--- config.mk ---
export PLATFORM = ihp-sg13g2
export DESIGN_NAME = sync_fifo_param
export DESIGN_NICKNAME = d
export VERILOG_FILES = /design/src/rtl/sync_fifo_pkg.sv /design/src/rtl/sync_fifo_param_mem.sv /design/src/rtl/sync_fifo_param.sv
export SDC_FILE = /design/constraint.sdc
export NUM_CORES = 1
export LEC_CHECK = 0
export BUFFER_PORTS_ARGS = -buffer_cell sg13g2_buf_2
export CORE_MARGIN = 20
export CORE_UTILIZATION = 35
export CTS_CLUSTER_SIZE = 6
export DETAILED_ROUTE_END_ITERATION = 8
export SLEW_MARGIN = 20
export SYNTH_ARGS = -nofsm -noshare
export SYNTH_HDL_FRONTEND = slang
export SYNTH_SLANG_ARGS = --single-unit
--- constraint.sdc ---
create_clock -name clk -period 1.41 [get_ports clk]
set_input_delay 0.3525 -clock clk [delete_from_list [all_inputs] [get_ports clk]]
set_output_delay 0.3525 -clock clk [all_outputs]
set_load 0.01 [all_outputs]
--- src/rtl/sync_fifo_pkg.sv ---
// sync_fifo_pkg: shared helpers for the parametrised synchronous FIFO.
//   log2            - ceiling log2, usable in constant expressions
//   is_pow2         - true for powers of two >= 2
//   fifo_params_ok  - elaboration-time legality check of the FIFO parameters
package sync_fifo_pkg;

  // Ceiling log2; log2(1) = 0, log2(16) = 4, log2(17) = 5.
  function automatic int log2(input int value);
    int r;
    r = 0;
    for (int i = 0; i < 31; i++) begin
      if ((1 << i) < value) r = i + 1;
    end
    return r;
  endfunction

  function automatic bit is_pow2(input int value);
    return (value >= 2) && ((value & (value - 1)) == 0);
  endfunction

  function automatic bit fifo_params_ok(input int data_w, input int depth,
                                        input int af_thresh, input int ae_thresh,
                                        input int fwft);
    return (data_w >= 1) && is_pow2(depth) &&
           (af_thresh >= 1) && (af_thresh <= depth) &&
           (ae_thresh >= 0) && (ae_thresh <= depth - 1) &&
           ((fwft == 0) || (fwft == 1));
  endfunction

endpackage

--- src/rtl/sync_fifo_param_mem.sv ---
// sync_fifo_param_mem (fifo_mem): DATA_W x DEPTH register array.
//   clk    - write clock, rising edge
//   we     - write enable
//   waddr  - write index
//   wdata  - write data
//   raddr  - read index (asynchronous read)
//   rdata  - mem[raddr], combinational
// Contents are deliberately not reset.
module fifo_mem #(
  parameter int DATA_W = 16,
  parameter int DEPTH  = 16,
  parameter int IDX_W  = 4
) (
  input  logic              clk,
  input  logic              we,
  input  logic [IDX_W-1:0]  waddr,
  input  logic [DATA_W-1:0] wdata,
  input  logic [IDX_W-1:0]  raddr,
  output logic [DATA_W-1:0] rdata
);

  logic [DATA_W-1:0] mem [DEPTH];

  always_ff @(posedge clk) begin
    if (we) mem[waddr] <= wdata;
  end

  assign rdata = mem[raddr];

endmodule

--- src/rtl/sync_fifo_param.sv ---
// sync_fifo_param: parametrised single-clock FIFO with fill count, almost
// thresholds, sticky error flags and optional first-word-fall-through read.
//   clk, rstn            - clock (rising edge), synchronous active-low reset
//   wr_en, din           - write request and data
//   rd_en                - read request (pop)
//   dout                 - read data (registered, or fall-through when FWFT=1)
//   empty, full          - occupancy extremes
//   almost_empty/full    - count <= AE_THRESH / count >= AF_THRESH
//   count                - entries stored, 0..DEPTH
//   overflow, underflow  - sticky rejected-request flags, cleared by err_clr
//   err_clr              - synchronous clear of the sticky flags
//
// Handshake: a write is taken on any rising edge where wr_en=1 and the FIFO
// is not full, or is full but a read is taken on the same edge; a read is
// taken on any rising edge where rd_en=1 and the FIFO is not empty. There is
// no ready/valid back-pressure signal beyond full/empty: a request that is
// not taken is dropped and recorded in overflow/underflow.
module sync_fifo_param
  import sync_fifo_pkg::*;
#(
  parameter int DATA_W    = 16,
  parameter int DEPTH     = 16,
  parameter int AF_THRESH = DEPTH - 2,
  parameter int AE_THRESH = 2,
  parameter int FWFT      = 0
) (
  input  logic                   clk,
  input  logic                   rstn,
  input  logic                   wr_en,
  input  logic [DATA_W-1:0]      din,
  input  logic                   rd_en,
  output logic [DATA_W-1:0]      dout,
  output logic                   empty,
  output logic                   full,
  output logic                   almost_empty,
  output logic                   almost_full,
  output logic [log2(DEPTH):0]   count,
  output logic                   overflow,
  output logic                   underflow,
  input  logic                   err_clr
);

  localparam int IDX_W = log2(DEPTH);
  localparam int CNT_W = IDX_W + 1;
  localparam logic [CNT_W-1:0] AF_T = CNT_W'(AF_THRESH);
  localparam logic [CNT_W-1:0] AE_T = CNT_W'(AE_THRESH);

  if (!fifo_params_ok(DATA_W, DEPTH, AF_THRESH, AE_THRESH, FWFT)) begin : g_bad_params
    $error("sync_fifo_param: illegal parameter combination");
  end

  // Pointers carry one extra wrap bit above the index.
  logic [CNT_W-1:0]  wr_ptr, rd_ptr;
  logic [IDX_W-1:0]  wr_idx, rd_idx;
  logic              rd_accept, wr_accept;
  logic [DATA_W-1:0] mem_rdata;

  assign wr_idx = wr_ptr[IDX_W-1:0];
  assign rd_idx = rd_ptr[IDX_W-1:0];

  // Status is decoded purely from registered pointers.
  assign count        = wr_ptr - rd_ptr;
  assign empty        = (wr_ptr == rd_ptr);
  assign full         = (wr_ptr[CNT_W-1] != rd_ptr[CNT_W-1]) && (wr_idx == rd_idx);
  assign almost_full  = (count >= AF_T);
  assign almost_empty = (count <= AE_T);

  // A read frees a slot on the same edge, so a full FIFO still takes a write
  // when it is also being read. An empty FIFO never bypasses din to dout.
  assign rd_accept = rd_en && !empty;
  assign wr_accept = wr_en && (!full || rd_accept);

  always_ff @(posedge clk) begin
    if (!rstn) begin
      wr_ptr <= '0;
      rd_ptr <= '0;
    end else begin
      if (wr_accept) wr_ptr <= wr_ptr + CNT_W'(1);
      if (rd_accept) rd_ptr <= rd_ptr + CNT_W'(1);
    end
  end

  // A new error in the same cycle as err_clr keeps the flag set.
  always_ff @(posedge clk) begin
    if (!rstn) begin
      overflow  <= 1'b0;
      underflow <= 1'b0;
    end else begin
      if (wr_en && !wr_accept) overflow <= 1'b1;
      else if (err_clr)        overflow <= 1'b0;
      if (rd_en && empty)      underflow <= 1'b1;
      else if (err_clr)        underflow <= 1'b0;
    end
  end

  fifo_mem #(
    .DATA_W (DATA_W),
    .DEPTH  (DEPTH),
    .IDX_W  (IDX_W)
  ) u_mem (
    .clk   (clk),
    .we    (wr_accept && rstn),
    .waddr (wr_idx),
    .wdata (din),
    .raddr (rd_idx),
    .rdata (mem_rdata)
  );

  if (FWFT == 0) begin : g_std
    logic [DATA_W-1:0] dout_q;
    always_ff @(posedge clk) begin
      if (!rstn)          dout_q <= '0;
      else if (rd_accept) dout_q <= mem_rdata;
    end
    assign dout = dout_q;
  end else begin : g_fwft
    // Head of the queue is always visible; rd_en only acknowledges it.
    assign dout = mem_rdata;
  end

endmodule

--- ihp-sg13g2_excerpts/config.mk ---
# Excerpt of ihp-sg13g2/config.mk
# A value set with ?= is a default, which the design's own settings replace.
export DONT_USE_CELLS += \
sg13g2_lgcp_1 \
sg13g2_sighold \
sg13g2_slgcp_1 \
sg13g2_dfrbp_2
export MIN_ROUTING_LAYER    ?= Metal2
export MAX_ROUTING_LAYER    ?= Metal5
--- ihp-sg13g2_excerpts/tech.lef ---
# Excerpt of ihp-sg13g2/lef/sg13g2_tech.lef
LAYER Metal1
  TYPE ROUTING ;
  DIRECTION HORIZONTAL ;
  PITCH 0.42 ;
  WIDTH 0.16 ;
END Metal1
LAYER Metal2
  TYPE ROUTING ;
  DIRECTION VERTICAL ;
  PITCH 0.48 ;
  WIDTH 0.20 ;
END Metal2
LAYER Metal3
  TYPE ROUTING ;
  DIRECTION HORIZONTAL ;
  PITCH 0.42 ;
  WIDTH 0.20 ;
END Metal3
LAYER Metal4
  TYPE ROUTING ;
  DIRECTION VERTICAL ;
  PITCH 0.48 ;
  WIDTH 0.20 ;
END Metal4
LAYER Metal5
  TYPE ROUTING ;
  DIRECTION HORIZONTAL ;
  PITCH 0.42 ;
  WIDTH 0.20 ;
END Metal5
# Excerpt of ihp-sg13g2/lef/sg13g2_stdcell.lef
SITE CoreSite
  CLASS CORE ;
  SIZE 0.48 BY 3.78 ;
END CoreSite
--- ihp-sg13g2_excerpts/setRC.tcl ---
# Excerpt of ihp-sg13g2/setRC.tcl
# Resistance in kohm and capacitance in pF, per um of wire. Final timing uses extracted values instead.
set_layer_rc -layer Metal2 -resistance 2.53519E-03 -capacitance 1.69121E-04
set_layer_rc -layer Metal3 -resistance 1.54329E-03 -capacitance 1.82832E-04
set_layer_rc -layer Metal4 -resistance 6.31424E-04 -capacitance 1.66454E-04
set_layer_rc -layer Metal5 -resistance 6.84051E-04 -capacitance 8.57431E-05
set_wire_rc -signal -resistance 2.07259E-03 -capacitance 1.73072E-04
set_wire_rc -clock -resistance 2.48603E-03 -capacitance 1.44812E-04
--- ihp-sg13g2_excerpts/cells.lib ---
/* Parts of the Liberty data used for synthesis and timing (excerpt, values as in the source). It
   holds, for a selection of cell families, the type with the most total area after synthesis of the
   first run. Some cells of the worst setup path after layout of the first run are included. Delay
   tables are given for some arcs of that path, cut to the rows and columns near its slews and
   loads. Of an arc's conditions, only those that set its delay on the path are kept. Further tables
   are examples, with their first few index points only. Everything else is left out. */
/* ihp-sg13g2/lib/sg13g2_stdcell_typ_1p20V_25C.lib */
library (sg13g2_stdcell_typ_1p20V_25C) {
  delay_model : table_lookup;
  capacitive_load_unit (1,pf);
  leakage_power_unit : "1pW";
  time_unit : "1ns";
  voltage_unit : "1V";
  input_threshold_pct_fall : 50;
  input_threshold_pct_rise : 50;
  nom_temperature : 25;
  nom_voltage : 1.2;
  output_threshold_pct_fall : 50;
  output_threshold_pct_rise : 50;
  slew_lower_threshold_pct_fall : 20;
  slew_lower_threshold_pct_rise : 20;
  slew_upper_threshold_pct_fall : 80;
  slew_upper_threshold_pct_rise : 80;
  operating_conditions (sg13g2_stdcell_typ_1p20V_25C) {
    process : 1;
    temperature : 25;
    voltage : 1.2;
  }
  power_lut_template (POWER_7x7ds1) {
    variable_1 : input_transition_time;
    variable_2 : total_output_net_capacitance;
  }
  lu_table_template (TIMING_DELAY_7x7ds1) {
    variable_1 : input_net_transition;
    variable_2 : total_output_net_capacitance;
  }
  power_lut_template (passive_POWER_7x1ds1) {
    variable_1 : input_transition_time;
  }
  cell (sg13g2_a21oi_2) {
    area : 14.5152;
    pin (Y) {
      direction : "output";
      function : "!((A1*A2)+B1)";
      timing () {
        related_pin : "A2";
        timing_sense : negative_unate;
        timing_type : combinational;
        cell_fall (TIMING_DELAY_7x7ds1) {
          index_1 ("0.0966, 0.174, 0.3294");
          index_2 ("0.001, 0.0468");
          values ( \
            "0.0687005, 0.175312", \
            "0.0866366, 0.20758", \
            "0.11129, 0.26087" \
          );
        }
      }
    }
    pin (A1) {
      direction : "input";
      capacitance : 0.00581304;
      rise_capacitance : 0.00575811;
      fall_capacitance : 0.00586796;
    }
    pin (A2) {
      direction : "input";
      capacitance : 0.00608028;
      rise_capacitance : 0.00617136;
      fall_capacitance : 0.0059892;
    }
    pin (B1) {
      direction : "input";
      capacitance : 0.00564011;
      rise_capacitance : 0.00578165;
      fall_capacitance : 0.00549856;
    }
  }
  cell (sg13g2_buf_1) {
    area : 7.2576;
    cell_leakage_power : 110.317;
    pin (X) {
      direction : "output";
      function : "A";
    }
    pin (A) {
      direction : "input";
      capacitance : 0.00226339;
      rise_capacitance : 0.00229273;
      fall_capacitance : 0.00223405;
    }
  }
  cell (sg13g2_buf_2) {
    area : 9.072;
    pin (X) {
      direction : "output";
      function : "A";
      timing () {
        related_pin : "A";
        timing_sense : positive_unate;
        timing_type : combinational;
        cell_rise (TIMING_DELAY_7x7ds1) {
          index_1 ("0.0186, 0.0966");
          index_2 ("0.001, 0.0468, 0.078");
          values ( \
            "0.0560683, 0.126202, 0.169967", \
            "0.0935084, 0.164723, 0.20844" \
          );
        }
      }
    }
    pin (A) {
      direction : "input";
      capacitance : 0.00261926;
      rise_capacitance : 0.002663;
      fall_capacitance : 0.00257552;
    }
  }
  cell (sg13g2_dfrbpq_1) {
    area : 48.9888;
    cell_leakage_power : 510.516;
    pin (Q) {
      direction : "output";
      function : "IQ";
    }
    pin (CLK) {
      direction : "input";
      capacitance : 0.00276968;
      rise_capacitance : 0.00296935;
      fall_capacitance : 0.00253673;
      internal_power () {
        rise_power (passive_POWER_7x1ds1) {
          index_1 ("0.0186, 0.0966");
          values ( \
            "0.0110468, 0.0106605" \
          );
        }
      }
    }
    pin (D) {
      direction : "input";
      capacitance : 0.00141962;
      rise_capacitance : 0.00140953;
      fall_capacitance : 0.00142972;
    }
    pin (RESET_B) {
      direction : "input";
      capacitance : 0.00508666;
      rise_capacitance : 0.00509659;
      fall_capacitance : 0.00507838;
    }
    ff (IQ,IQN) {
      clear : "RESET_B'";
      clocked_on : "CLK";
      next_state : "D";
    }
  }
  cell (sg13g2_dfrbpq_2) {
    area : 50.8032;
    pin (Q) {
      direction : "output";
      function : "IQ";
      timing () {
        related_pin : "CLK";
        timing_sense : non_unate;
        timing_type : rising_edge;
        cell_fall (TIMING_DELAY_7x7ds1) {
          index_1 ("0.0186, 0.0966");
          index_2 ("0.001, 0.0468, 0.078");
          values ( \
            "0.166796, 0.229169, 0.264228", \
            "0.204373, 0.266674, 0.301771" \
          );
        }
      }
    }
    pin (CLK) {
      direction : "input";
      capacitance : 0.00277906;
      rise_capacitance : 0.00297907;
      fall_capacitance : 0.00254571;
    }
    pin (D) {
      direction : "input";
      capacitance : 0.00142328;
      rise_capacitance : 0.00141333;
      fall_capacitance : 0.00143324;
    }
    pin (RESET_B) {
      direction : "input";
      capacitance : 0.00513072;
      rise_capacitance : 0.00514108;
      fall_capacitance : 0.00512209;
    }
    ff (IQ,IQN) {
      clear : "RESET_B'";
      clocked_on : "CLK";
      next_state : "D";
    }
  }
  cell (sg13g2_mux2_1) {
    area : 18.144;
    cell_leakage_power : 246.339;
    pin (X) {
      direction : "output";
      function : "(!S*A0)+(S*A1)";
      internal_power () {
        related_pin : "S";
        rise_power (POWER_7x7ds1) {
          index_1 ("0.0186, 0.0966");
          index_2 ("0.001, 0.0234");
          values ( \
            "0.00907677, 0.00945737", \
            "0.00898543, 0.00934673" \
          );
        }
      }
    }
    pin (A0) {
      direction : "input";
      capacitance : 0.00278055;
      rise_capacitance : 0.00282301;
      fall_capacitance : 0.00273808;
    }
    pin (A1) {
      direction : "input";
      capacitance : 0.00288461;
      rise_capacitance : 0.0029269;
      fall_capacitance : 0.00284232;
    }
    pin (S) {
      direction : "input";
      capacitance : 0.00505031;
      rise_capacitance : 0.00509659;
      fall_capacitance : 0.00500403;
    }
  }
  cell (sg13g2_nand2b_1) {
    area : 9.072;
    pin (Y) {
      direction : "output";
      function : "!(!A_N*B)";
      timing () {
        related_pin : "A_N";
        timing_sense : positive_unate;
        timing_type : combinational;
        cell_fall (TIMING_DELAY_7x7ds1) {
          index_1 ("0.0186, 0.0966");
          index_2 ("0.001, 0.0234");
          values ( \
            "0.0626503, 0.158686", \
            "0.0948581, 0.191487" \
          );
        }
      }
    }
    pin (A_N) {
      direction : "input";
      capacitance : 0.00224218;
      rise_capacitance : 0.0022721;
      fall_capacitance : 0.00221226;
    }
    pin (B) {
      direction : "input";
      capacitance : 0.00302537;
      rise_capacitance : 0.00314371;
      fall_capacitance : 0.00290704;
    }
  }
  cell (sg13g2_nor2b_2) {
    area : 12.7008;
    pin (Y) {
      direction : "output";
      function : "!(A+!B_N)";
      timing () {
        related_pin : "B_N";
        timing_sense : positive_unate;
        timing_type : combinational;
        cell_rise (TIMING_DELAY_7x7ds1) {
          index_1 ("0.0186, 0.0966, 0.174, 0.3294");
          index_2 ("0.001, 0.0468");
          values ( \
            "0.0785573, 0.213982", \
            "0.116584, 0.252127", \
            "0.14183, 0.278166", \
            "0.178896, 0.316831" \
          );
        }
      }
    }
    pin (A) {
      direction : "input";
      capacitance : 0.00567165;
      rise_capacitance : 0.00582798;
      fall_capacitance : 0.00551533;
    }
    pin (B_N) {
      direction : "input";
      capacitance : 0.00268047;
      rise_capacitance : 0.00272502;
      fall_capacitance : 0.00263592;
    }
  }
  cell (sg13g2_o21ai_1) {
    area : 9.072;
    cell_leakage_power : 126.64;
    pin (Y) {
      direction : "output";
      function : "!((A1+A2)*B1)";
      timing () {
        related_pin : "A1";
        timing_sense : negative_unate;
        timing_type : combinational;
        cell_rise (TIMING_DELAY_7x7ds1) {
          index_1 ("0.0186, 0.0966");
          index_2 ("0.001, 0.0234");
          values ( \
            "0.0668415, 0.223627", \
            "0.0953483, 0.256032" \
          );
        }
      }
    }
    pin (A1) {
      direction : "input";
      capacitance : 0.00337155;
      rise_capacitance : 0.00346418;
      fall_capacitance : 0.00327892;
    }
    pin (A2) {
      direction : "input";
      capacitance : 0.0033406;
      rise_capacitance : 0.00352754;
      fall_capacitance : 0.00315366;
    }
    pin (B1) {
      direction : "input";
      capacitance : 0.00320963;
      rise_capacitance : 0.00329962;
      fall_capacitance : 0.00311964;
    }
  }
  cell (sg13g2_xnor2_1) {
    area : 14.5152;
    pin (Y) {
      direction : "output";
      function : "!(A^B)";
      timing () {
        related_pin : "B";
        timing_sense : positive_unate;
        timing_type : combinational;
        when : "A";
        cell_fall (TIMING_DELAY_7x7ds1) {
          index_1 ("0.0186, 0.0966, 0.174");
          index_2 ("0.001, 0.0234");
          values ( \
            "0.0719399, 0.16319", \
            "0.103958, 0.197621", \
            "0.124748, 0.219568" \
          );
        }
      }
    }
    pin (A) {
      direction : "input";
      capacitance : 0.00562179;
      rise_capacitance : 0.00565498;
      fall_capacitance : 0.0055886;
    }
    pin (B) {
      direction : "input";
      capacitance : 0.00508831;
      rise_capacitance : 0.00510961;
      fall_capacitance : 0.00506701;
    }
  }
}
Cells and area after synthesis of the first run, for the excerpt's cell types
{"lib_cell": "dfrbpq_1", "n": 284, "total_area_um2": 13912.8}
{"lib_cell": "mux2_1", "n": 274, "total_area_um2": 4971.5}
{"lib_cell": "buf_1", "n": 64, "total_area_um2": 464.5}
{"lib_cell": "o21ai_1", "n": 50, "total_area_um2": 453.6}
{"lib_cell": "nand2b_1", "n": 36, "total_area_um2": 326.6}
{"lib_cell": "xnor2_1", "n": 12, "total_area_um2": 174.2}
{"lib_cell": "buf_2", "n": 11, "total_area_um2": 99.8}
{"lib_cell": "types not in the excerpt (22)", "n": 269, "total_area_um2": 4153.0}
{"lib_cell": "all cells", "n": 1000, "total_area_um2": 24555.9}

Cell delays on the worst setup path of the routed design of the first run
With extracted wires. A load is pins plus wire; the timer also models wire resistance, so a delay can differ from the table's value at that load.
{"block": "layout_launch", "path_kind": "register to output", "launch_clk_at_ns": 0.3242}
{"lib_cell": "dfrbpq_2", "arc": "CLK to Q", "edges": "rise to fall", "input_wire_delay_ns": 0.0000, "input_slew_ns": 0.0236, "fanout": 2, "load_cap_pF": 0.0066, "arc_delay_ns": 0.1768}
{"lib_cell": "nand2b_1", "arc": "A_N to Y", "edges": "fall to fall", "input_wire_delay_ns": 0.0000, "input_slew_ns": 0.0247, "fanout": 2, "load_cap_pF": 0.0103, "arc_delay_ns": 0.1049}
{"lib_cell": "o21ai_1", "arc": "A1 to Y", "edges": "fall to rise", "input_wire_delay_ns": 0.0001, "input_slew_ns": 0.0722, "fanout": 2, "load_cap_pF": 0.0138, "arc_delay_ns": 0.1773}
{"lib_cell": "a21oi_2", "arc": "A2 to Y", "edges": "rise to fall", "input_wire_delay_ns": 0.0002, "input_slew_ns": 0.1664, "fanout": 2, "load_cap_pF": 0.0159, "arc_delay_ns": 0.1237}
{"lib_cell": "xnor2_1", "arc": "B to Y", "edges": "fall to fall", "input_wire_delay_ns": 0.0002, "input_slew_ns": 0.0775, "fanout": 2, "load_cap_pF": 0.0101, "arc_delay_ns": 0.1339}
{"lib_cell": "nor4_2", "arc": "D to Y", "edges": "fall to rise", "input_wire_delay_ns": 0.0001, "input_slew_ns": 0.0782, "fanout": 1, "load_cap_pF": 0.0040, "arc_delay_ns": 0.0990}
{"lib_cell": "nor2b_2", "arc": "B_N to Y", "edges": "rise to rise", "input_wire_delay_ns": 0.0000, "input_slew_ns": 0.1006, "fanout": 1, "load_cap_pF": 0.0046, "arc_delay_ns": 0.1284}
{"lib_cell": "buf_2", "arc": "A to X", "edges": "rise to rise", "input_wire_delay_ns": 0.0001, "input_slew_ns": 0.0503, "fanout": 1, "load_cap_pF": 0.0122, "arc_delay_ns": 0.0884}
{"block": "layout_capture", "arrival_time_ns": 1.3573, "required_time_ns": 1.0575, "path_slack_ns": -0.2998}

==> results of run 1 <==
cells by family (layout without fill, tap and decap cells):
kind of cell	after synthesis	count (layout)	share of synthesized area, %
and+or+nand+nor	154	154	5.394
other	1	284	0.02956
AOI/OAI and AO/OA	89	89	3.642
muxes	322	322	27.69
DFF	284	284	56.66
xor gates and xnor gates	21	21	1.241
buffers and inverters	129	305	5.342
stage by stage:
stage / total power, mW / instance area (um2)
6_report: 22.77 / 30960
5_1_grt: 23.43 / 30960
4_1_cts: 22.84 / 30540
3_5_place_dp: 14.79 / 27600
3_3_place_gp: 14.76 / 27600
2_1_floorplan: 14.04 / 26950
layer usage:
metal	track usage (%)	wire [um]	up-vias
Metal1	-	-	4464
Metal2	15.15	24150	3844
Metal3	10.72	20780	75
Metal4	0.06416	376	2
Metal5	0	14	-
worst paths after layout:
check	cells past startpoint	from	to
worst min register to register	1	u_mem.mem[12][13]	u_mem.mem[12][13]
worst min-delay path	3	rd_en	underflow
worst max register to register	12	rd_ptr[1]	u_mem.mem[4][0]
worst max-delay path	7	wr_ptr[0]	almost_empty
registers in the layout (all words and copies together) (netlist names):
name / cells
u_mem.mem: 256
dout: 16
rd_ptr: 5
wr_ptr: 5
overflow: 1
underflow: 1
power by group through the flow:
stage / clock network (mW) / registers [mW] / logic [mW]
2_1_floorplan: 0 / 12.4 / 1.65
3_3_place_gp: 0 / 12.5 / 2.28
3_5_place_dp: 0 / 12.5 / 2.29
4_1_cts: 8.04 / 12.4 / 2.38
5_1_grt: 8.32 / 12.5 / 2.63
6_report: 7.96 / 12.4 / 2.40
critical path: cells and delay by family, from the launching register on:
kind	cells	cell delay, ns
AO/OA/AOI/OAI	2	0.30
XOR/XNOR	1	0.13
buffers and inverters	1	0.09
flip-flops	1	0.18
AND/OR/NAND/NOR	3	0.33
final cells by class:
class / instances / share of cell area [%]
Clock buffer: 57 / 7.719
Clock inverter: 1 / 0.03517
Inverter: 19 / 0.3341
Multi-Input combinational cell: 586 / 30.47
Sequential cell: 284 / 44.97
Tie cell: 284 / 6.658
Timing Repair Buffer: 228 / 9.823
layout by cell type (no fill, tap or decap), types with 4 or more instances in the layout:
cell type and instances:
sg13g2_nor3_1 21, sg13g2_nand2_2 14, sg13g2_a221oi_1 14, sg13g2_mux2_1 274, sg13g2_dfrbpq_2 4, sg13g2_o21ai_1 50, sg13g2_nor2_1 27, sg13g2_and2_1 10
sg13g2_buf_4 11, sg13g2_a22oi_1 4, sg13g2_buf_16 56, sg13g2_mux4_1 48, sg13g2_xnor2_1 12, sg13g2_buf_1 81, sg13g2_nand2b_1 36, sg13g2_xor2_1 9
sg13g2_a21oi_1 18, sg13g2_nor3_2 6, sg13g2_nor2b_1 5, sg13g2_dfrbpq_1 280, sg13g2_tiehi 284, sg13g2_buf_2 75, sg13g2_buf_8 62, sg13g2_inv_1 19
sg13g2_nand2_1 22
repair_timing:
action                     4_1_cts  5_1_grt
hold buffers                     0        0
setup endpoints to repair      192      285
resized for setup               74       35
setup buffers                   12       19
pin swaps                       15       13
cells in the mapped netlist:
master / instances
sg13g2_a21o_1: 1
sg13g2_a21oi_1: 20
sg13g2_a221oi_1: 14
sg13g2_a22oi_1: 4
sg13g2_and2_1: 11
sg13g2_buf_1: 64
sg13g2_buf_2: 11
sg13g2_buf_4: 20
sg13g2_buf_8: 15
sg13g2_dfrbpq_1: 284
sg13g2_inv_1: 19
sg13g2_mux2_1: 274
sg13g2_mux4_1: 48
sg13g2_nand2_1: 36
sg13g2_nand2b_1: 36
sg13g2_nand3_1: 1
sg13g2_nand3b_1: 2
sg13g2_nand4_1: 2
sg13g2_nor2_1: 28
sg13g2_nor2_2: 1
sg13g2_nor2b_1: 7
sg13g2_nor3_1: 24
sg13g2_nor3_2: 3
sg13g2_nor4_1: 2
sg13g2_o21ai_1: 50
sg13g2_or4_1: 1
sg13g2_tiehi: 1
sg13g2_xnor2_1: 12
sg13g2_xor2_1: 9
==> results, run 1 <==
- The total length of routed wires is 45.32 mm.
- STA puts the critical path data required time at 1.06 ns.
- The final setup violation count is 274.
- The nature of the critical path startpoint is a flop.
- TritonCTS built the clock tree.
- The detailed-route wire length per cell is 31.06 um.
- The kind of end point of the critical path is a primary output.
- Across all setup checks in the final design, the least slack found is -0.2998 ns.
- The initial core utilization is 35.60%.
- For this block, the initial DRC count from the detailed router was 387.
- The run finished, with violations left.
- The number of sinks on the clock net is 284.
- The post-route netlist has 16.24% of its cells at a drive strength greater than 1.
- The analysis attributes to net switching a power of 3.931 mW.
- Timing analysis after detailed placement gives a worst setup slack of -0.09811 ns.
- The reg2reg setup slack is -0.16 ns.
- The well-tap cell count is 0.
- The final weighted congestion in routability-driven placement is 0.4719.
- The total of warnings raised by yosys is 1.
- Per report_power, the combinational group accounts for 10.6% of the total.
- 0 antenna diodes ended up in the layout.
- The number of nets in the finished design is 1481.
- The transition time at the pin with the least slew margin is 0.2776 ns.
- The first global-routing pass estimated 68.90 mm of wire.
- The reported max-cap violation count is 0.
- Internal power comes to 18.84 mW.
- The buffer depth of the longest clock path is 3.
- For this design the static power due to leakage is 2606 nW.
- The mean instance size in the synthesized netlist is 24.56 um2.
- The detailed-route vias per instance is 5.747.
- Of all cell types, the one taking the most synthesized area is sg13g2_dfrbpq_1.
- Dividing total power by cell area gives a power density of 735.7 mW/mm2.
- The H-tree was split into 3 levels.
- The leftover overflow at the end of global routing is 0.
- The pre-antenna-repair detailed-routing pass consisted of 6 iterations.
- The worst path in the final design needs a cycle of 1.710 ns, including I/O delays and setup.
- The area of the multi-input gates is 0.009431 mm2.
- The top cell type by area accounts for 56.66% of the synthesized area.
- The floorplan row count is 69.
- The headroom to the max-slew limit is 88.93%.
- Once detail routing completed, the nets flagged for antenna violations numbered 0.
- The share of total power in the clock network is 35.0%.
- Sequential elements use 56.66% of the synthesized area.
- In this run the worst path has a maximum fanout of 2.
- Once layout is complete, the utilization of the core stands at 44.88%.
- The latest clock arrival within the worst-skew pair is 0.33 ns.
- The library cell used as clock root buffer is sg13g2_buf_8.
- The count of final hold-check violations is 0.
- The max-slew violation total from the final report came to 0.
- For this run, design rule violations remaining after detail routing come to 0.
- The filler cells instantiated in the layout total 3898.
- The critical path is of the flop to primary output type.
- The largest single stage delay on the critical path is 0.18 ns.
- Entering global routing, the biggest net connects 9 pins.
- Summing all flip-flop and latch instances after layout gives 0.01392 mm2.
- Pin placement for this block handled 48 I/O pins.
- After synthesis the cells add up to 0.02456 mm2.
- The worst hold-check slack is 0.2392 ns.
- In this run the worst hold path is classified as input pin to flop.
- The combined global-route utilization of all metal layers is 6.374%.
- After legalization and detailed placement, the total HPWL measured 33.40 mm.
- The number of buffers added on ports is 47.
- The instance count of the mapped netlist is 1000.
- The die is 304.9 um wide.
- Synthesis inferred 284 register bits.
- Data arrives at the worst endpoint at 1.36 ns.
- Based on the critical path, the design can be clocked at up to 0.5849 GHz.
- The post-route clock period utilization is 121.3%.
- After routing, the total negative slack on setup checks comes to -28.25 ns.
- The count of cells in the finished layout, fillers not included, comes to 1459.
- The worst-case IR drop observed on VDD is 0.01507 V.
- The y dimension of the die is 304.9 um.
- Sorting the synthesized cells by area gives the leading types as sg13g2_dfrbpq_1 57%, sg13g2_mux2_1 20%, sg13g2_mux4_1 7.4%, sg13g2_buf_1 1.9%, sg13g2_o21ai_1 1.8%.
- Relative to the synthesized area, the layout overhead comes to 26.07%.
- The total area inside the core boundary comes to 0.06898 mm2.
- The cell with the largest stage delay on the worst path is sg13g2_dfrbpq_2.
- The floorplan step defined a die boundary enclosing 0.09295 mm2.
- The max-fanout violation count was 0.
- Detailed routing inserted a total of 8385 vias.
- Setup repair after global routing could not meet its margin everywhere.
- Clock tree synthesis inserted a total of 57 buffers.
- Net switching is 17.26% of the power.
- The checks that failed: setup timing.
- The instance count after placement with tap cells included is 1381.
- The synthesized netlist contains 29 unique library cells.
- The initial antenna violation count is 0.
- The via count of the first global-routing pass is 9297.
- The power share of the sequential group is 54.5%.
- On the final layout, the worst clock skew is 0.01522 ns.
- The clock transition time at the flip-flop clock pins of the worst setup and hold paths is 0.02 ns.
- The critical path goes through nand2b_1, o21ai_1, a21oi_2, xnor2_1, nor4_2, nor2b_2, buf_2.
Note: power is estimated with default switching activity, not from simulation.
==> inputs of run 2 (changes only) <==
==> constraint.sdc (replaced) <==
create_clock -name clk -period 2.2 [get_ports clk]
set_input_delay 0.55 -clock clk [delete_from_list [all_inputs] [get_ports clk]]
set_output_delay 0.55 -clock clk [all_outputs]
set_load 0.01 [all_outputs]
==> run 2 against run 1 <==
Compared with the run above: the flow now finishes without violations; critical path depth stayed put; critical path type unchanged; sequential share of layout area is 2.6 points higher; clock power is 36% lower; utilization is 2.5 points lower; combinational power is 41% lower; highest routed layer unchanged; die area stayed put; total power is 36% lower; setup slack better by 0.44 ns; largest power group unchanged; global-route usage hardly changed.
==> results, run 2 (synthesis gave the netlist of run 1 again) <==
- The buffer depth of the longest clock path is 3 (unchanged).
- The kind of cell adding the most delay to the critical path is simple AND/OR/NAND/NOR gates (unchanged).
- The via count of the first global-routing pass came to 9050 (was 9297).
- The combinational group share of total power was 9.8% (was 10.6%).
- The largest incremental delay on the critical path came to 0.23 ns (was 0.18 ns).
- The detailed-route wire length per cell came to 31.93 um (was 31.06 um).
- The final weighted congestion in routability-driven placement is 0.4768 (was 0.4719).
- The final antenna diode count is 0 (unchanged).
- The share of total power in the clock network is 35.2% (was 35.0%).
- The remaining routing DRC violations was 0 (unchanged).
- The classification of the worst-slack hold path is flop to flop (was input pin to flop).
- The critical path class was flop to primary output (unchanged).
- The die width came to 304.9 um (unchanged).
- The nature of the critical path startpoint is a flop (unchanged).
- The latest clock arrival within the worst-skew pair was 0.32 ns (was 0.33 ns).
- The power density relative to cell area is 494.3 mW/mm2 (was 735.7 mW/mm2).
- The initial antenna violation count is 0 (unchanged).
- The register name with the most flops is u_mem.mem (unchanged).
- The transition time at the pin with the least slew margin is 0.5583 ns (was 0.2776 ns).
- The count of TritonRoute iterations in the first routing pass is 4 (was 6).
- The total power of the final layout was 14.47 mW (was 22.77 mW).
- The max-fanout violation count is 0 (unchanged).
- The TritonCTS clock tree is built (unchanged).
- The power share of the sequential group is 55.0% (was 54.5%).
- The number of buffer and inverter stages on the critical path came to 1 (unchanged).
- The headroom to the max-slew limit came to 77.74% (was 88.93%).
- The data required time at the worst endpoint is 1.65 ns (was 1.06 ns).
- The cell with the largest stage delay on the worst path is sg13g2_dfrbpq_1 (was sg13g2_dfrbpq_2).
- The static leakage is 2669 nW (was 2606 nW).
- The final clock skew is 0.008903 ns (was 0.01522 ns).
- The maximum clock rate is 0.4848 GHz.
- The HPWL reported at the end of detailed placement came to 33.19 mm (was 33.40 mm).
- The count of H-tree levels built during CTS is 3 (unchanged).
- After layout, the minimum clock period comes to 2.063 ns.
- The via count is 8300 (was 8385).
- The largest driver fanout on the critical path is 7 (was 2).
- The final critical path takes up 93.76% of the cycle.
- The total die area was 0.09295 mm2 (unchanged).
- The flip-flop count of the largest register, all copies and words added is 256 (unchanged).
- The wire length of the first global-routing pass is 68.03 mm (was 68.90 mm).
- The number of sinks on the clock net is 284 (unchanged).
- The core region area is 0.06898 mm2 (unchanged).
- The total length of routed wires came to 45.12 mm (was 45.32 mm).
- The well-tap cell count was 0 (unchanged).
- The reported max-cap violation count came to 0 (unchanged).
- The combined global-route utilization of all metal layers is 6.363% (was 6.374%).
- The net switching component of the power is 2.492 mW (was 3.931 mW).
- The y dimension of the die came to 304.9 um (unchanged).
- The leftover overflow at the end of global routing is 0 (unchanged).
- The number of buffers added to fix hold violations after cts is 0 (unchanged).
- Run status: finished, final reports clean (was complete, but fails checks).
- The layout cell share with drive strength beyond 1 is 8.776% (was 16.24%).
- The logic depth of the worst register-to-register path is 8 (was 12).
- Most frequent cells in the layout: 284 x sg13g2_dfrbpq_1, 284 x sg13g2_tiehi, 274 x sg13g2_mux2_1 (was 284 x sg13g2_tiehi, 280 x sg13g2_dfrbpq_1, 274 x sg13g2_mux2_1).
- The final setup violation count was 0 (was 274).
- The largest voltage drop on the vdd net came to 0.007272 V (was 0.01507 V).
- The DRC violation total after the first TritonRoute iteration came to 333 (was 387).
- The number of clock buffers inserted by TritonCTS is 57 (unchanged).
- The clock transition time at the flip-flop clock pins of the worst setup and hold paths was 0.02 ns (about the same).
- The floorplan row count is 69 (unchanged).
- The count of cells along the worst hold path is 1 (was 3).
- The detailed-route vias per instance is 5.874 (was 5.747).
- The number of buffers added on ports is 47 (unchanged).
- The maximum number of pins on one net before global-route repair is 9 (unchanged).
- The kind of end point of the critical path is a primary output (unchanged).
- The reg2reg setup slack is 0.22 ns (was -0.16 ns).
- The final core area utilization is 42.43% (was 44.88%).
- The synthesis-to-layout area growth is 19.18% (was 26.07%).
- The switching power share of the total is 17.23% (was 17.26%).
- The internal power is 11.97 mW (was 18.84 mW).
- Crit-path cells: nand2b_1, o21ai_1, a21oi_1, xnor2_1, nor4_2, nor2b_1, buf_2 (was nand2b_1, o21ai_1, a21oi_2, xnor2_1, nor4_2, nor2b_2, buf_2).
- The number of nets in the finished design was 1435 (was 1481).
- The max-slew violation total from the final report is 0 (unchanged).
- The total I/O pin count is 48 (unchanged).
- The number of nets with antenna violations after routing was 0 (unchanged).
- The count of final hold-check violations is 0 (unchanged).
- The signal arrival time at the worst endpoint is 1.51 ns (was 1.36 ns).
- The library cell used as clock root buffer is sg13g2_buf_8 (unchanged).
- The initial core utilization was 35.60% (unchanged).
- The depth of the critical timing path with buffers and inverters included was 7 (unchanged).
==> run 2: layout make-up <==
cell class	instances	area, um2
Fill cell	4008	39720
Timing Repair Buffer	182	1453
Clock inverter	1	10.89
Sequential cell	284	13910
Inverter	19	103.4
Multi-Input combinational cell	586	9335
Clock buffer	57	2390
Tie cell	284	2061
==> run 2: worst paths after layout <==
kind,end,startpoint
worst max-delay path,almost_empty,wr_ptr[0]
worst min-delay path,u_mem.mem[15][7],u_mem.mem[15][7]
worst max register to register,dout[3],rd_ptr[1]
worst min register to register,u_mem.mem[15][7],u_mem.mem[15][7]
==> run 2: what timing repair did <==
item,in CTS,in global routing
gates resized for setup,1,2
pin swaps,0,2
setup endpoints to repair,1,1
gates cloned,0,0
setup buffers,1,2
==> run 2: power by group through the flow <==
stage          clock network [mW]  registers, mW  logic [mW]
2_1_floorplan                   0           7.94        1.04
3_3_place_gp                    0           8.00        1.39
3_5_place_dp                    0           8.01        1.40
4_1_cts                      5.13           7.96        1.42
5_1_grt                      5.33           7.99        1.56
6_report                     5.09           7.95        1.42
==> run 2: metrics by stage <==
stage,hold slack [ns],TNS (ns),worst slack (ns),cells,cell area [um2]
after floorplan,0.2969,0,0.4891,1283,26610
after global placement,0.3068,0,0.2965,1352,26830
after detailed placement,0.3078,0,0.2617,1352,26830
after CTS,0.3156,0,0.08182,1411,29240
after global routing,0.3195,-0.005947,-0.005947,1413,29270
final,0.3131,0,0.1374,1413,29270
==> run 2: worst reg2reg max path: stages (launching register included) <==
cell	delay, ns
sg13g2_dfrbpq_1	0.28
sg13g2_buf_2	0.18
sg13g2_buf_2	0.22
sg13g2_buf_1	0.39
sg13g2_mux4_1	0.33
sg13g2_inv_1	0.07
sg13g2_a221oi_1	0.09
sg13g2_nor3_1	0.22
sg13g2_nor2_1	0.08
==> run 2: layer usage <==
layer / vias to the layer above / share of wire, % / global-route usage (%) / routed length (um)
Metal2: 3822 / 52 / 14.92 / 23320
Metal4: 2 / 1.2 / 0.004583 / 523
Metal1: 4378 / - / - / -
Metal5: - / 0.082 / 0 / 37
Metal3: 98 / 47 / 10.91 / 21250
==> inputs of run 3 (changes only) <==
--- a/config.mk
+++ b/config.mk
@@ -10,6 +10,7 @@
 export CORE_UTILIZATION = 35
 export CTS_CLUSTER_SIZE = 6
 export DETAILED_ROUTE_END_ITERATION = 8
+export RECOVER_POWER = 25
 export SLEW_MARGIN = 20
 export SYNTH_ARGS = -nofsm -noshare
 export SYNTH_HDL_FRONTEND = slang
==> constraint.sdc (replaced) <==
create_clock -name clk -period 2.2 [get_ports clk]
set_input_delay 0.22 -clock clk [delete_from_list [all_inputs] [get_ports clk]]
set_output_delay 0.22 -clock clk [all_outputs]
set_load 0.01 [all_outputs]
==> run 3 against run 2 <==
Compared with the run above: sequential share of layout area is 0.17 points higher; sequential power hardly changed; non-clock buffer count is 12 lower; die area stayed put; largest power group unchanged; setup slack better by 0.064 ns; fmax is 3.2% higher; global-route usage is 0.096 points higher; clock skew is 0.00051 ns lower; cell area is 0.37% lower; largest cell class unchanged; flip-flop and latch count stayed put; count of clock-buffer cells in the layout stayed put.
==> results, run 3 (synthesis gave the netlist of run 1 again) <==
- The library cell used as clock root buffer was sg13g2_buf_8 (unchanged).
- The count of H-tree levels built during CTS is 3 (unchanged).
- The final clock skew is 0.008389 ns (was 0.008903 ns).
- The number of nets in the finished design is 1423 (was 1435).
- The flip-flop count of the largest register, all copies and words added was 256 (unchanged).
- The combined global-route utilization of all metal layers is 6.460% (was 6.363%).
- The leftover overflow at the end of global routing was 0 (unchanged).
- The instance count after placement with tap cells included is 1343 (was 1352).
- The kind of end point of the critical path is a flop (was primary output).
- The total die area came to 0.09295 mm2 (unchanged).
- The total length of routed wires is 45.46 mm (was 45.12 mm).
- The launch point of the critical path is rd_ptr[3] (was wr_ptr[0]).
- The via count was 8105 (was 8300).
- The launch instance of the worst register-to-register path is rd_ptr[3] (was rd_ptr[1]).
- The reported max-cap violation count is 0 (unchanged).
- The layout cell share with drive strength beyond 1 came to 7.495% (was 8.776%).
- The kind of cell adding the most delay to the critical path is simple AND/OR/NAND/NOR gates (unchanged).
- The logic depth of the worst register-to-register path is 7 (was 8).
- The final core area utilization came to 42.27% (was 42.43%).
- The number of buffer and inverter stages on the critical path is 1 (unchanged).
- The register name with the most flops is u_mem.mem (unchanged).
- The initial core utilization is 35.60% (unchanged).
- The data required time at the worst endpoint is 2.40 ns (was 1.65 ns).
- The transition time at the pin with the least slew margin is 0.4962 ns (was 0.5583 ns).
- The wire length of the first global-routing pass is 68.50 mm (was 68.03 mm).
- The number of clock buffers inserted by TritonCTS is 57 (unchanged).
- The maximum number of pins on one net before global-route repair is 9 (unchanged).
- The headroom to the max-slew limit came to 80.21% (was 77.74%).
- Crit-path cells: xor2_1, or4_1, nor3_2, nor3_2, nand2_1, buf_1, mux2_1 (was nand2b_1, o21ai_1, a21oi_1, xnor2_1, nor4_2, nor2b_1, buf_2).
- The y dimension of the die came to 304.9 um (unchanged).
- Among the stages of the critical path, the cell type that occurs most often is sg13g2_nor3_2.
- The power density relative to cell area came to 495.5 mW/mm2 (was 494.3 mW/mm2).
- The destination of the critical timing path is u_mem.mem[11][13] (was almost_empty).
- The buffer depth of the longest clock path is 3 (unchanged).
- The final antenna diode count is 0 (unchanged).
- The synthesis-to-layout area growth was 18.75% (was 19.18%).
- The critical path class is flop to flop (was flop to primary output).
- The number of buffers added on ports is 47 (unchanged).
- The number of post-CTS setup repair buffers is 0 (was 1).
- The max-fanout violation count is 0 (unchanged).
- The clock period minus final worst setup slack is 1.999 ns (was 2.063 ns).
- The depth of the critical timing path with buffers and inverters included is 7 (unchanged).
- The setup TNS after final layout was 0 ns (unchanged).
- The classification of the worst-slack hold path was input pin to flop (was flop to flop).
- The core region area came to 0.06898 mm2 (unchanged).
- The number of buffers added to fix hold violations after cts came to 0 (unchanged).
- The final weighted congestion in routability-driven placement is 0.4756 (was 0.4768).
- The number of nets with antenna violations after routing is 0 (unchanged).
- The signal arrival time at the worst endpoint came to 2.20 ns (was 1.51 ns).
- The count of final hold-check violations is 0 (unchanged).
- The clock transition time at the flip-flop clock pins of the worst setup and hold paths is 0.02 ns (about the same).
- The max-slew violation total from the final report is 0 (unchanged).
- The final cell count without fillers is 1401 (was 1413).
- The highest metal layer with signal wires is Metal4 (was Metal5).
- The floorplan row count is 69 (unchanged).
- The fill cell total of the finished layout is 3980 (was 4008).
- The cell with the largest stage delay on the worst path is sg13g2_buf_1 (was sg13g2_dfrbpq_1).
- The TritonCTS clock tree is built (unchanged).
- The die width came to 304.9 um (unchanged).
- Run status: finished, final reports clean (unchanged).
- The nature of the critical path startpoint is a flop (unchanged).
- The HPWL reported at the end of detailed placement was 33.50 mm (was 33.19 mm).
- The count of TritonRoute iterations in the first routing pass was 4 (unchanged).
- The detailed-route vias per instance is 5.785 (was 5.874).
- The final design instance area without fill came to 0.02916 mm2 (was 0.02927 mm2).
- The detailed-route wire length per cell is 32.45 um (was 31.93 um).
- The endpoint of the worst register-to-register path is u_mem.mem[11][13] (was dout[3]).
- The total length of routed Metal4 wires came to 147 um (was 523 um).
- The post-CTS resize count is 0 (was 1).
- The largest incremental delay on the critical path is 0.35 ns (was 0.23 ns).
- Most frequent cells in the layout: 284 x sg13g2_dfrbpq_1, 284 x sg13g2_tiehi, 274 x sg13g2_mux2_1 (unchanged).
- Setup repair after global routing left no endpoint under its margin.
- The total I/O pin count is 48 (unchanged).
- The post-route clock period utilization came to 90.87% (was 93.76%).
- The post-placement cell area is 0.02681 mm2 (was 0.02683 mm2).
- The via count of the first global-routing pass is 9122 (was 9050).
- The largest voltage drop on the vdd net came to 0.004749 V (was 0.007272 V).
- The wire length on Metal2 is 22.95 mm (was 23.32 mm).
- The DRC violation total after the first TritonRoute iteration is 334 (was 333).
- The maximum clock rate is 0.5002 GHz (was 0.4848 GHz).
- The length of routed Metal3 wiring was 22.36 mm (was 21.25 mm).
- The latest clock arrival within the worst-skew pair is 0.32 ns (about the same).
- The well-tap cell count is 0 (unchanged).
- The static leakage is 2678 nW (was 2669 nW).
- The final setup violation count is 0 (unchanged).
- The largest driver fanout on the critical path is 8 (was 7).
- The initial antenna violation count is 0 (unchanged).
- The number of sinks on the clock net is 284 (unchanged).
- The reg2reg setup slack is 0.20 ns (was 0.22 ns).
- The remaining routing DRC violations is 0 (unchanged).
-- run 3: cell types whose count changed in the layout (fill, tap and decap cells not counted) --
cell	previous run	this run
sg13g2_buf_4	4	6
sg13g2_nor2_2	1	0
sg13g2_buf_2	57	37
sg13g2_buf_1	121	126
sg13g2_buf_8	9	10
sg13g2_nor4_1	1	2
sg13g2_nor2_1	28	29
sg13g2_nor4_2	1	0
-- run 3: final cells by class --
cell class / instances / area (um2) / share of cell area, %
flip-flops and latches: 284 / 13910 / 47.71
multi-input cells: 586 / 9321 / 31.96
clock inverters: 1 / 10.89 / 0.03733
repair buffers: 170 / 1361 / 4.667
clock buffers: 57 / 2390 / 8.195
inverters: 19 / 103.4 / 0.3547
tie cells: 284 / 2061 / 7.069
-- run 3: metal layers --
metal	up-vias	global-route usage [%]
Metal1	4354	-
Metal2	3706	14.59
Metal3	45	11.52
Metal4	0	0
Metal5	-	0
-- run 3: power breakdown --
part	switching (mW)	total [mW]	internal, mW
registers	0.205	7.96	7.75
clock network	1.65	5.10	3.45
logic	0.651	1.39	0.738
-- run 3: worst min-delay path by stage --
| stage | start | to | slack [ns] | depth (start not counted) |
|---|---|---|---|---|
| 2_1_floorplan | u_mem.mem[12][10] | u_mem.mem[12][10] | 0.30 | 1 |
| 3_3_place_gp | u_mem.mem[12][15] | u_mem.mem[12][15] | 0.31 | 1 |
| 3_5_place_dp | u_mem.mem[6][1] | u_mem.mem[6][1] | 0.31 | 1 |
| 4_1_cts | din[9] | u_mem.mem[1][9] | 0.06 | 2 |
| 5_1_grt | din[9] | u_mem.mem[1][9] | 0.06 | 2 |
| 6_report | din[9] | u_mem.mem[1][9] | 0.1 | 2 |
-- run 3: stage by stage --
| stage | hold WS, ns | total power [mW] | worst slack (ns) |
|---|---|---|---|
| final | 0.09803 | 14.45 | 0.2009 |
| after global routing | 0.06215 | 14.86 | 0.02585 |
| after CTS | 0.06139 | 14.52 | 0.1433 |
| after detailed placement | 0.3076 | 9.424 | 0.1861 |
| after global placement | 0.3068 | 9.394 | 0.1939 |
| after floorplan | 0.2969 | 8.979 | 0.6546 |
